## config.mk

```make
export PLATFORM = asap7
export DESIGN_NAME = sync_fifo_flagged
export DESIGN_NICKNAME = d
export VERILOG_FILES = /design/src/rtl/sync_fifo_flagged.sv
export SDC_FILE = /design/constraint.sdc
export NUM_CORES = 1
export LEC_CHECK = 0
export ABC_CLOCK_PERIOD_IN_PS = 220
export BUFFER_PORTS_ARGS = -buffer_cell BUFx2_ASAP7_75t_R
export CAP_MARGIN = 10
export CORE_MARGIN = 2
export CORE_UTILIZATION = 50
export CORNER = BC
export CTS_BUF_LIST = BUFx4_ASAP7_75t_R BUFx8_ASAP7_75t_R BUFx16f_ASAP7_75t_R
export DETAILED_ROUTE_END_ITERATION = 7
export PLACE_DENSITY = 0.81
export SETUP_SLACK_MARGIN = 15.0
export SLEW_MARGIN = 15
export SYNTH_ARGS = -nofsm -noshare
export SYNTH_HDL_FRONTEND = slang
export SYNTH_SLANG_ARGS = --single-unit
```

## constraint.sdc

```tcl
# times in ps, capacitances in fF
create_clock -name clock -period 220 [get_ports clock]
set_clock_uncertainty 5 [all_clocks]
set_input_delay 11 -clock clock [delete_from_list [all_inputs] [get_ports clock]]
set_output_delay 11 -clock clock [all_outputs]
set_load 5 [all_outputs]
```

## src/rtl/sync_fifo_flagged.sv

```systemverilog
// sync_fifo_flagged: single-clock FIFO with occupancy count, almost-full /
// almost-empty thresholds, sticky overflow/underflow flags and an optional
// first-word-fall-through read mode. All status outputs come from flops.
module sync_fifo_flagged #(
  parameter int DATA_WIDTH         = 8,
  parameter int ADDR_WIDTH         = 3,
  parameter int ALMOST_FULL_LEVEL  = 6,
  parameter int ALMOST_EMPTY_LEVEL = 2,
  parameter int FWFT               = 0
) (
  input  logic                  clock,
  input  logic                  reset_n,
  input  logic                  write_enable,
  input  logic [DATA_WIDTH-1:0] write_data,
  input  logic                  read_enable,
  output logic [DATA_WIDTH-1:0] read_data,
  output logic                  write_full,
  output logic                  read_empty,
  output logic                  almost_full,
  output logic                  almost_empty,
  output logic [ADDR_WIDTH:0]   fill_level,
  output logic                  overflow,
  output logic                  underflow,
  input  logic                  clear_errors
);

  localparam int DEPTH = 1 << ADDR_WIDTH;
  localparam int CW    = ADDR_WIDTH + 1;

  localparam logic [CW-1:0] DEPTH_C = CW'(DEPTH);
  localparam logic [CW-1:0] AF_C    = CW'(ALMOST_FULL_LEVEL);
  localparam logic [CW-1:0] AE_C    = CW'(ALMOST_EMPTY_LEVEL);

  // Storage array; contents deliberately survive reset.
  logic [DATA_WIDTH-1:0] mem [DEPTH];

  logic [ADDR_WIDTH-1:0] wr_ptr_q, wr_ptr_d;
  logic [ADDR_WIDTH-1:0] rd_ptr_q, rd_ptr_d;
  logic [CW-1:0]         fill_q, fill_d;
  logic                  full_q, full_d;
  logic                  empty_q, empty_d;
  logic                  af_q, af_d;
  logic                  ae_q, ae_d;
  logic                  ovf_q, ovf_d;
  logic                  unf_q, unf_d;
  logic [DATA_WIDTH-1:0] rd_data_q, rd_data_d;

  logic                  wr_acc;
  logic                  rd_acc;
  logic [DATA_WIDTH-1:0] head_word;

  // Word currently at the read pointer.
  assign head_word = mem[rd_ptr_q];

  // Acceptance, pointer/occupancy update and registered flag decode.
  always_comb begin
    wr_acc    = write_enable & ~full_q;
    rd_acc    = read_enable & ~empty_q;

    wr_ptr_d  = wr_ptr_q;
    rd_ptr_d  = rd_ptr_q;
    fill_d    = fill_q;
    rd_data_d = rd_data_q;

    if (wr_acc) begin
      wr_ptr_d = wr_ptr_q + 1'b1;
    end
    if (rd_acc) begin
      rd_ptr_d  = rd_ptr_q + 1'b1;
      // Standard mode: this is the registered read word.
      // FWFT mode: this remembers the last popped word so the output can
      // hold it while the FIFO is empty.
      rd_data_d = head_word;
    end

    case ({wr_acc, rd_acc})
      2'b10:   fill_d = fill_q + 1'b1;
      2'b01:   fill_d = fill_q - 1'b1;
      default: fill_d = fill_q;
    endcase

    // Flags are decoded from the next occupancy and registered, so they
    // change one cycle after the accepting edge and never glitch.
    full_d  = (fill_d == DEPTH_C);
    empty_d = (fill_d == '0);
    af_d    = (fill_d >= AF_C);
    ae_d    = (fill_d <= AE_C);

    // Sticky errors: a new set condition beats a simultaneous clear.
    ovf_d = ovf_q;
    if (clear_errors) begin
      ovf_d = 1'b0;
    end
    if (write_enable && full_q) begin
      ovf_d = 1'b1;
    end

    unf_d = unf_q;
    if (clear_errors) begin
      unf_d = 1'b0;
    end
    if (read_enable && empty_q) begin
      unf_d = 1'b1;
    end
  end

  // Control and status registers with synchronous active-low reset.
  always_ff @(posedge clock) begin
    if (!reset_n) begin
      wr_ptr_q  <= '0;
      rd_ptr_q  <= '0;
      fill_q    <= '0;
      full_q    <= 1'b0;
      empty_q   <= 1'b1;
      af_q      <= 1'b0;
      ae_q      <= 1'b1;
      ovf_q     <= 1'b0;
      unf_q     <= 1'b0;
      rd_data_q <= '0;
    end else begin
      wr_ptr_q  <= wr_ptr_d;
      rd_ptr_q  <= rd_ptr_d;
      fill_q    <= fill_d;
      full_q    <= full_d;
      empty_q   <= empty_d;
      af_q      <= af_d;
      ae_q      <= ae_d;
      ovf_q     <= ovf_d;
      unf_q     <= unf_d;
      rd_data_q <= rd_data_d;
    end
  end

  // Memory write port; a write coinciding with reset is discarded.
  always_ff @(posedge clock) begin
    if (reset_n && wr_acc) begin
      mem[wr_ptr_q] <= write_data;
    end
  end

  // Read data selection depends on the read mode.
  generate
    if (FWFT != 0) begin : g_fwft
      // Head word is shown directly from the array while data is present;
      // the selector is a registered flag, so there is no input-to-output path.
      assign read_data = empty_q ? rd_data_q : head_word;
    end else begin : g_std
      assign read_data = rd_data_q;
    end
  endgenerate

  assign write_full   = full_q;
  assign read_empty   = empty_q;
  assign almost_full  = af_q;
  assign almost_empty = ae_q;
  assign fill_level   = fill_q;
  assign overflow     = ovf_q;
  assign underflow    = unf_q;

endmodule

```

==> results.cfg, run 1 <==
[synth]
syn-num-nets = 474
netlist-cell-type-count = 29
syn-cell-area_um2 = 59.3
synth_commonest_cells = DFFHQNx1 (88), INVx1 (58), AO21x1 (54)
ys.flop_type = DFFHQNx1
synthArstFlopShare_pct = 0
synth_area_leaders = DFFHQNx1 (43%), AO21x1 (8.0%), NAND2x1 (7.8%), NOR2x1 (7.8%), OA211x2 (6.3%)
yosys.area.top_type = DFFHQNx1
synth_top_area_share_pct = 43.3
synth_warnings = 1
syn_area_per_cell_um2 = 0.129
yosysSeqAreaShare_pct = 43.3
synth.most_common_cell = DFFHQNx1
ys_seq_elements = 88
synthCells = 460

[placement]
post-place-cells = 553
place_hpwl_um = 688
port_buffers = 30
place_congestion = 0.559

[worst_hold_path]
min_path_type = in2reg
holdPathEnd = mem[2][5]
min_path_cells = 4
hp-start = write_data[5]

[die]
fp.dieH_um = 14.9
floorplan.initialDensity_pct = 52.1
coreArea_um2 = 114
rows = 39
die_w_um = 14.9
io_pins = 31
die-area_um2 = 222

[worst_setup_path]
r2r_cells = 9
cp_max_fo = 3
path_cells = AND2x4, AND2x4, FAx1, XNOR2x2, BUFx3, NOR2x1, AOI21x1, OAI21x1, AND3x1
crit_path_max_incr_delay_ps = 41
crit_path_frequent_cell = AND2x4
critPathRequiredTime_ps = 255
end_kind = flop
cp-start-kind = flop
cp.arrival_ps = 238
critical_path.slowest_cell = DFFHQNx1
rrSetupSlack_ps = 16
reg2reg_from = read_empty
critical_path_class = reg2reg
reg2reg_to = write_full

[sta]
fmax_mhz = 4910
tightest_slew_ps = 77.8
finalCritPeriodShare_pct = 92.5
slew_viol_final = 0
finalSetupTns_ps = 0
hold_viol = 0
rsz0062_at_grt = true
period_needed_ps = 204
slew_headroom_pct = 75.7
setup_viol = 0

[route]
drc_errors = 0
num_vias = 3878
drt-total-wl_um = 1020
ant_nets = 0
drt_iter0_markers = 43
wire_per_inst_um = 1.71
firstDrtPassIters = 3
vias_per_cell = 6.46

[run_status]
status = finished, final reports clean

[final_layout]
n_fill_cell = 561
fin_nets = 531
multi_input_area_um2 = 28.0
seq_area_um2 = 25.7
synthToLayoutAreaGrowth_pct = 11.9
antenna_cells = 0
layout-drive-gt1-share_pct = 33.1
finalNonFillerCells = 600

[clock_network]
cts_buffer_depth = 2
root_buffer = BUFx4
cts_made_buffers = 9
cts_resized = 0
clk_pin_slew_ps = 20
cts_tree = built
cts_max_level = 3
cts_sinks = 88
clk_latency_ps = 48

[global_routing]
grt_usage_pct = 5.66
grt_max_degree = 55
grt_pass1_wl_um = 1690
first_global_vias = 3642
grt_overflow = 0

[power_and_ir_drop]
p_per_area_nw_per_um2 = 32000
p_leak_nw = 43.2
ir_drop_mv = 12.6

[run]
max_cap_violations = 0
per-stage QoR:
stage	setup slack (ps)	power [W]	utilization (%)	cell area (µm²)	hold WS [ps]
floorplan	10.8	0.00158	-	59.4	9.58
global route	11.8	0.00218	58.3	66.3	1.46
CTS	15.8	0.00212	58.3	66.3	1.52
finish	16.5	0.00212	58.3	66.3	3.22
detailed placement	10.8	0.00168	54.4	61.9	26.5
global placement	16.4	0.00167	54.4	61.9	25.9
final cells by class:
class,count,area share [%]
inverters,58,3.85
well taps,78,3.43
flip-flops and latches,88,38.7
repair buffers,74,8.58
multi-input cells,286,42.2
clock inverters,2,0.264
clock buffers,14,2.92
cells by family (layout without fill, tap and decap cells):
kind of cell             Yosys count  after routing  share of synthesized area, %
XOR/XNOR                           7              7                          1.89
AO/OA/AOI/OAI                    118            118                          20.3
flip-flops                        88             88                          43.3
AND/OR/NAND/NOR                  160            160                          24.6
buffers and inverters             86            148                          9.57
adder cells (fa/ha/maj)            1              1                         0.344
timing repair:
item	in CTS	in global routing
pin swaps	4	3
hold buffers	28	0
endpoints found under the setup margin	1	1
setup buffers	3	0
hold endpoints to repair	76	0
per-layer routing:
layer / up-vias / wire, µm / track usage (%)
M7: - / 0 / 0
M6: 0 / 0 / 0
M5: 0 / 38 / 2.25
M1: 1619 / - / -
M2: 2067 / 408 / 12.3
M3: 150 / 516 / 11.7
M4: 42 / 60 / 1.10
where the power goes:
part	switching [W]	leakage (nW)	internal, W
clock	0.000212	1.77	0.000227
combinational	0.000343	28.7	0.000373
sequential	0.000107	12.7	0.000857
total	0.000662	43.2	0.00146
sequential cells by signal, indices dropped and copies added, names as in the netlist:
register and count:
overflow 1, fill_level 4, write_full 1, rd_ptr_q 3, almost_full 1, read_empty 1
read_data 8, almost_empty 1, underflow 1, mem 64, wr_ptr_q 3
worst max-delay path by stage:
stage	end	slack [ps]	start	depth (start not counted)
finish	write_full	16	read_empty	9
global route	write_full	12	read_empty	9
CTS	write_full	16	read_empty	8
detailed placement	write_full	11	write_full	8
global placement	write_full	16	write_full	8
floorplan	write_full	11	read_empty	8
critical path: cells and delay by family (launching register included):
family                   cells  cell delay (ps)
XOR/XNOR                     1               33
AO/OA/AOI/OAI                2               18
flip-flops                   1               41
AND/OR/NAND/NOR              4               58
adder cells (fa/ha/maj)      1               26
buffers and inverters        1               14
cells in the final DEF, fill, tap and decap left out, drive strengths merged:
cell / netlist / routed
AND2: 16 / 16
AND3: 16 / 16
AND4: 4 / 4
AND5: 1 / 1
AO21: 61 / 61
AO22: 2 / 2
AOI21: 2 / 2
AOI211: 1 / 1
AOI221: 1 / 1
BUF: 28 / 88
DFFHQN: 88 / 88
FA: 1 / 1
INV: 58 / 60
NAND2: 53 / 53
NOR2: 53 / 53
OA21: 17 / 17
OA211: 32 / 32
OAI21: 2 / 2
OR3: 7 / 7
OR4: 9 / 9
OR5: 1 / 1
XNOR2: 7 / 7
No activity file was read; power rests on OpenSTA's default activity.
==> inputs of run 2 (changes only) <==
CORE_UTILIZATION = 29   (was 50)
PLACE_DENSITY = 0.57   (was 0.81)
==> run 2 against run 1 <==
Net effect: sequential cell count unchanged; sequential share of layout area down 0.78 points; largest cell class unchanged; largest power group unchanged; clock power rose by 11%; combinational power up 1%; global-route usage is 1.6 points lower; cell area is 2.0% higher; final cell count is 4.8% higher.
==> results.cfg, run 2 (synthesis results as in run 1) <==
[power_and_ir_drop]
power.share.switching_pct = 30.7
p_sw_w = 0.000667
p_per_area_nw_per_um2 = 32100
combPwrFrac_pct = 33.3
ir_drop_mv = 7.39
p_leak_nw = 43.9
seqPwrFrac_pct = 44.4
p_clk_share_pct = 22.4
internal_power_w = 0.00151

[die]
die-area_um2 = 335
floorplan.initialDensity_pct = 29.7
fp.dieH_um = 18.3
rows = 52
die_w_um = 18.3
io_pins = 31
coreArea_um2 = 199

[final_layout]
antenna_cells = 0
layout-drive-gt1-share_pct = 33.5
final_cell_mix = DFFHQNx1 (87), BUFx2 (59), INVx1 (57), AO21x1 (54)
finalNonFillerCells = 629
largest_reg_flops = 64
fin_nets = 534
synthToLayoutAreaGrowth_pct = 14.1
multi_input_area_um2 = 28.0
n_fill_cell = 916
largest_register = mem
seq_area_um2 = 25.7
final_common_cell = DFFHQNx1

[worst_setup_path]
rrSetupSlack_ps = 15
critical_path.slowest_cell = DFFHQNx1
crit_path_max_incr_delay_ps = 41
r2r_cells = 8
cp.arrival_ps = 242
cp_max_fo = 3
crit_path_frequent_cell = AND2x4
end_kind = flop
reg2reg_to = write_full
critical_path_class = reg2reg
cp-start-kind = flop
critPathRequiredTime_ps = 257
path_cells = AND2x4, AND2x4, FAx1, XNOR2x2, AND4x1, AOI21x1, OAI21x1, AND3x1
reg2reg_from = read_empty

[global_routing]
grt_usage_pct = 4.08
first_global_vias = 3618
grt_pass1_wl_um = 1760
grt_overflow = 0
grt_max_degree = 35

[worst_hold_path]
holdPathEnd = mem[4][0]
hp-start = write_data[0]
min_path_cells = 4
min_path_type = in2reg

[placement]
post-place-cells = 579
place_hpwl_um = 751
place_congestion = 0.528
port_buffers = 30

[sta]
finalCritPeriodShare_pct = 93.1
slew_headroom_pct = 80.1
slew_viol_final = 0
rsz0062_at_grt = true
setup_viol = 0
period_needed_ps = 205
fmax_mhz = 4880
tightest_slew_ps = 63.5
hold_viol = 0
finalSetupTns_ps = 0

[clock_network]
clk_pin_slew_ps = 21
cts_sinks = 88
clk_latency_ps = 49
cts_buffer_depth = 2
cts_max_level = 3
cts_resized = 0
cts_made_buffers = 9
root_buffer = BUFx4
cts_tree = built

[route]
dr.max_layer_used = M5
drt_iter0_markers = 71
wire_per_inst_um = 1.78
m3_length_um = 543
drt-total-wl_um = 1120
num_vias = 3924
ant_nets = 0
vias_per_cell = 6.24
firstDrtPassIters = 2
m2Wirelength_um = 478
drc_errors = 0
m4WireLength_um = 61

[run]
max_cap_violations = 0

[run_status]
status = finished, final reports clean
run 2: cell count changes in the layout (fill, tap and decap cells not counted):
cell,change
BUFx16f,+1
BUFx4,-1
INVx5,-1
BUFx8,+1
BUFx2,+1
BUFx3,+1
BUFx6f,+1
run 2: power groups by stage:
stage | logic, W | clock network (W) | registers [W]
after floorplan | 0.000596 | 0 | 0.000981
after global placement | 0.000690 | 0 | 0.000989
after detailed placement | 0.000695 | 0 | 0.000991
after CTS | 0.000714 | 0.000494 | 0.000966
after global routing | 0.000758 | 0.000508 | 0.000973
final | 0.000724 | 0.000486 | 0.000965
run 2: per-layer routing:
layer	up-vias	GRT usage, %
M3	167	8.08
M4	40	0.794
M2	2092	9.23
M6	0	0
M1	1625	-
M5	0	1.73
M7	-	0
run 2: how the worst max path moves through the flow:
stage,from,slack (ps),end
2_1_floorplan,read_empty,11,write_full
3_3_place_gp,write_full,16,write_full
3_5_place_dp,read_empty,11,write_full
4_1_cts,read_empty,15,write_full
5_1_grt,read_empty,12,write_full
6_report,read_empty,15,write_full
run 2: through the flow:
stage	power [W]	utilization, %	setup WS (ps)	cell area, µm²	hold slack, ps
after floorplan	0.00158	-	10.8	59.4	9.58
final	0.00217	33.9	15.3	67.7	1.40
after global routing	0.00224	33.9	11.9	67.7	0.465
after global placement	0.00168	31.4	16.1	62.7	30.1
after CTS	0.00217	33.8	15.0	67.3	0.282
after detailed placement	0.00169	31.4	10.6	62.7	30.5
run 2: critical path, delay by kind of cell (launching register included):
kind,cells,cell delay [ps]
AO/OA/AOI/OAI,2,20
XOR/XNOR,1,29
adder cells (fa/ha/maj),1,25
flip-flops,1,41
AND/OR/NAND/NOR,4,76
run 2: final cells by class:
cell class,instances,share of cell area [%]
clock buffer,15,3.45
inverter,58,3.77
timing repair buffer,77,8.86
multi-input combinational,286,41.4
clock inverter,1,0.108
sequential,88,37.9
tap,104,4.48
run 2: what timing repair did:
item / CTS / global route
hold endpoints to repair: 76 / 0
cloned: 0 / 0
hold buffers: 29 / 0
endpoints found under the setup margin: 1 / 1
pin swaps: 0 / 6
setup buffers: 1 / 4
==> inputs of run 3 (changes only) <==
REMOVE_ABC_BUFFERS = 1   (was not set)
==> run 3 against run 2 <==
Net effect: fmax grew 1.0%; global-route usage rose by 0.17 points; register-to-register slack better by 2 ps; first-iteration DRC count rose by 25%; sequential cell count did not move; die area is the same; combinational power is essentially flat; hold slack gained 0.77 ps; critical path depth unchanged; setup slack improved by 2.1 ps; critical path type unchanged; largest power group unchanged.
==> results.cfg, run 3 (synthesis results as in run 1) <==
[clock_network]
cts_buffer_depth = 2
cts_tree = built
clk_pin_slew_ps = 23
cts_sinks = 88
cts_made_buffers = 9
root_buffer = BUFx4
clk_latency_ps = 50
cts_max_level = 3

[sta]
rsz0062_at_grt = true
slew_viol_final = 0
finalCritPeriodShare_pct = 92.1
worst_hold_slack_ps = 2.17
period_needed_ps = 203
finalSetupTns_ps = 0
tightest_slew_ps = 67.1
hold_viol = 0
slew_headroom_pct = 79.0
setup_viol = 0
fmax_mhz = 4930

[global_routing]
first_global_vias = 3671
grt_pass1_wl_um = 1830
grt_overflow = 0
grt_max_degree = 43
grt_usage_pct = 4.25

[worst_setup_path]
rrSetupSlack_ps = 17
end_kind = flop
cp_max_fo = 3
cp.arrival_ps = 243
crit_buf_inv = 0
crit_family = simple AND/OR/NAND/NOR gates
critPathRequiredTime_ps = 260
r2r_cells = 8
cp-start-kind = flop
crit_path_max_incr_delay_ps = 42
critical_path.slowest_cell = DFFHQNx1
critical_path_class = reg2reg
reg2reg_from = read_empty
path_cells = AND2x4, AND2x4, FAx1, XNOR2x2, AND4x1, AOI21x1, OAI21x1, AND3x1
reg2reg_to = write_full
crit_path_frequent_cell = AND2x4

[route]
dr.max_layer_used = M5
wire_per_inst_um = 1.80
ant_nets = 0
vias_per_cell = 6.19
firstDrtPassIters = 4
m2Wirelength_um = 473
drc_errors = 0
m3_length_um = 580
drt-total-wl_um = 1160
drt_iter0_markers = 89
m4WireLength_um = 80
num_vias = 3969

[power_and_ir_drop]
power.share.switching_pct = 32.7
p_per_area_nw_per_um2 = 31100
combPwrFrac_pct = 33.9
p_clk_share_pct = 21.2
seqPwrFrac_pct = 44.9
p_sw_w = 0.000702
ir_drop_mv = 5.73
p_leak_nw = 44.2
internal_power_w = 0.00144

[placement]
placed_area_um2 = 62.8
port_buffers = 30
post-place-cells = 581
place_congestion = 0.539
place_hpwl_um = 774

[run]
max_cap_violations = 0

[run_status]
status = finished, final reports clean

[final_layout]
antenna_cells = 0
fin_nets = 546
final_common_cell = DFFHQNx1
final_cell_mix = DFFHQNx1 (87), BUFx2 (72), INVx1 (58), AO21x1 (54)
layout-drive-gt1-share_pct = 34.8
synthToLayoutAreaGrowth_pct = 16.2
largest_reg_flops = 64
finalNonFillerCells = 641
largest_register = mem
final_util_pct = 34.5
stdcell_area_um2 = 68.9

[worst_hold_path]
hp-start = write_data[7]
min_path_cells = 4
min_path_type = in2reg
holdPathEnd = mem[7][7]

[die]
die-area_um2 = 335
fp.dieH_um = 18.3
coreArea_um2 = 199
io_pins = 31
floorplan.initialDensity_pct = 29.7
rows = 52
die_w_um = 18.3
## run 3: cell count changes in the layout (fill, tap and decap cells not counted), sizes merged
cell and delta:
INV +1, BUF +8, CKINVDC +3
## run 3: area by class of cell
| cell class | count | area, µm² |
|---|---|---|
| inverter | 58 | 2.54 |
| tap | 104 | 3.03 |
| multi-input combinational | 286 | 28.0 |
| clock inverter | 5 | 1.22 |
| clock buffer | 11 | 1.56 |
| fill | 952 | 131 |
| sequential | 88 | 25.7 |
| timing repair buffer | 89 | 6.82 |
## run 3: worst reg2reg max path, stage by stage, from the launching register on
cell and delay [ps]:
DFFHQNx1 42, AND2x4 18, AND2x4 15, FAx1 26, XNOR2x2 29, AND4x1 25
AOI21x1 12, OAI21x1 7, AND3x1 18
## run 3: what timing repair did
| item | 4_1_cts | 5_1_grt |
|---|---|---|
| endpoints found under the hold margin | 74 | 1 |
| setup buffers | 2 | 0 |
| hold buffers | 41 | 1 |
| pin swaps | 3 | 0 |
| resized for setup | 1 | 1 |
| setup endpoints to repair | 1 | 2 |
| cloned | 0 | 0 |
## run 3: through the flow
step / setup slack (ps) / total power [W]
CTS: 17.9 / 0.00216
global placement: 11.4 / 0.00167
floorplan: -61.5 / 0.00156
finish: 17.3 / 0.00214
detailed placement: 6.54 / 0.00168
global route: 11.1 / 0.00221
## run 3: worst max path at each step
| stage | startpoint | endpoint | cells past startpoint |
|---|---|---|---|
| 2_1_floorplan | rd_ptr_q[1] | read_data[7] | 3 |
| 3_3_place_gp | read_empty | write_full | 8 |
| 3_5_place_dp | read_empty | write_full | 8 |
| 4_1_cts | read_empty | write_full | 8 |
| 5_1_grt | read_empty | write_full | 8 |
| 6_report | read_empty | write_full | 8 |
## run 3: power groups by stage
stage / Sequential, W / Combinational, W / Clock, W
6_report: 0.000963 / 0.000726 / 0.000455
5_1_grt: 0.000972 / 0.000763 / 0.000480
3_3_place_gp: 0.000988 / 0.000687 / 0
4_1_cts: 0.000963 / 0.000730 / 0.000462
2_1_floorplan: 0.00100 / 0.000553 / 0
3_5_place_dp: 0.000990 / 0.000692 / 0
## run 3: layer usage
layer  vias to the layer above  global-route usage, %
M1                        1649                      -
M2                        2126                   9.21
M3                         166                   8.91
M4                          28                   1.40
M5                           0                  0.982
M6                           0                      0
M7                           -                      0
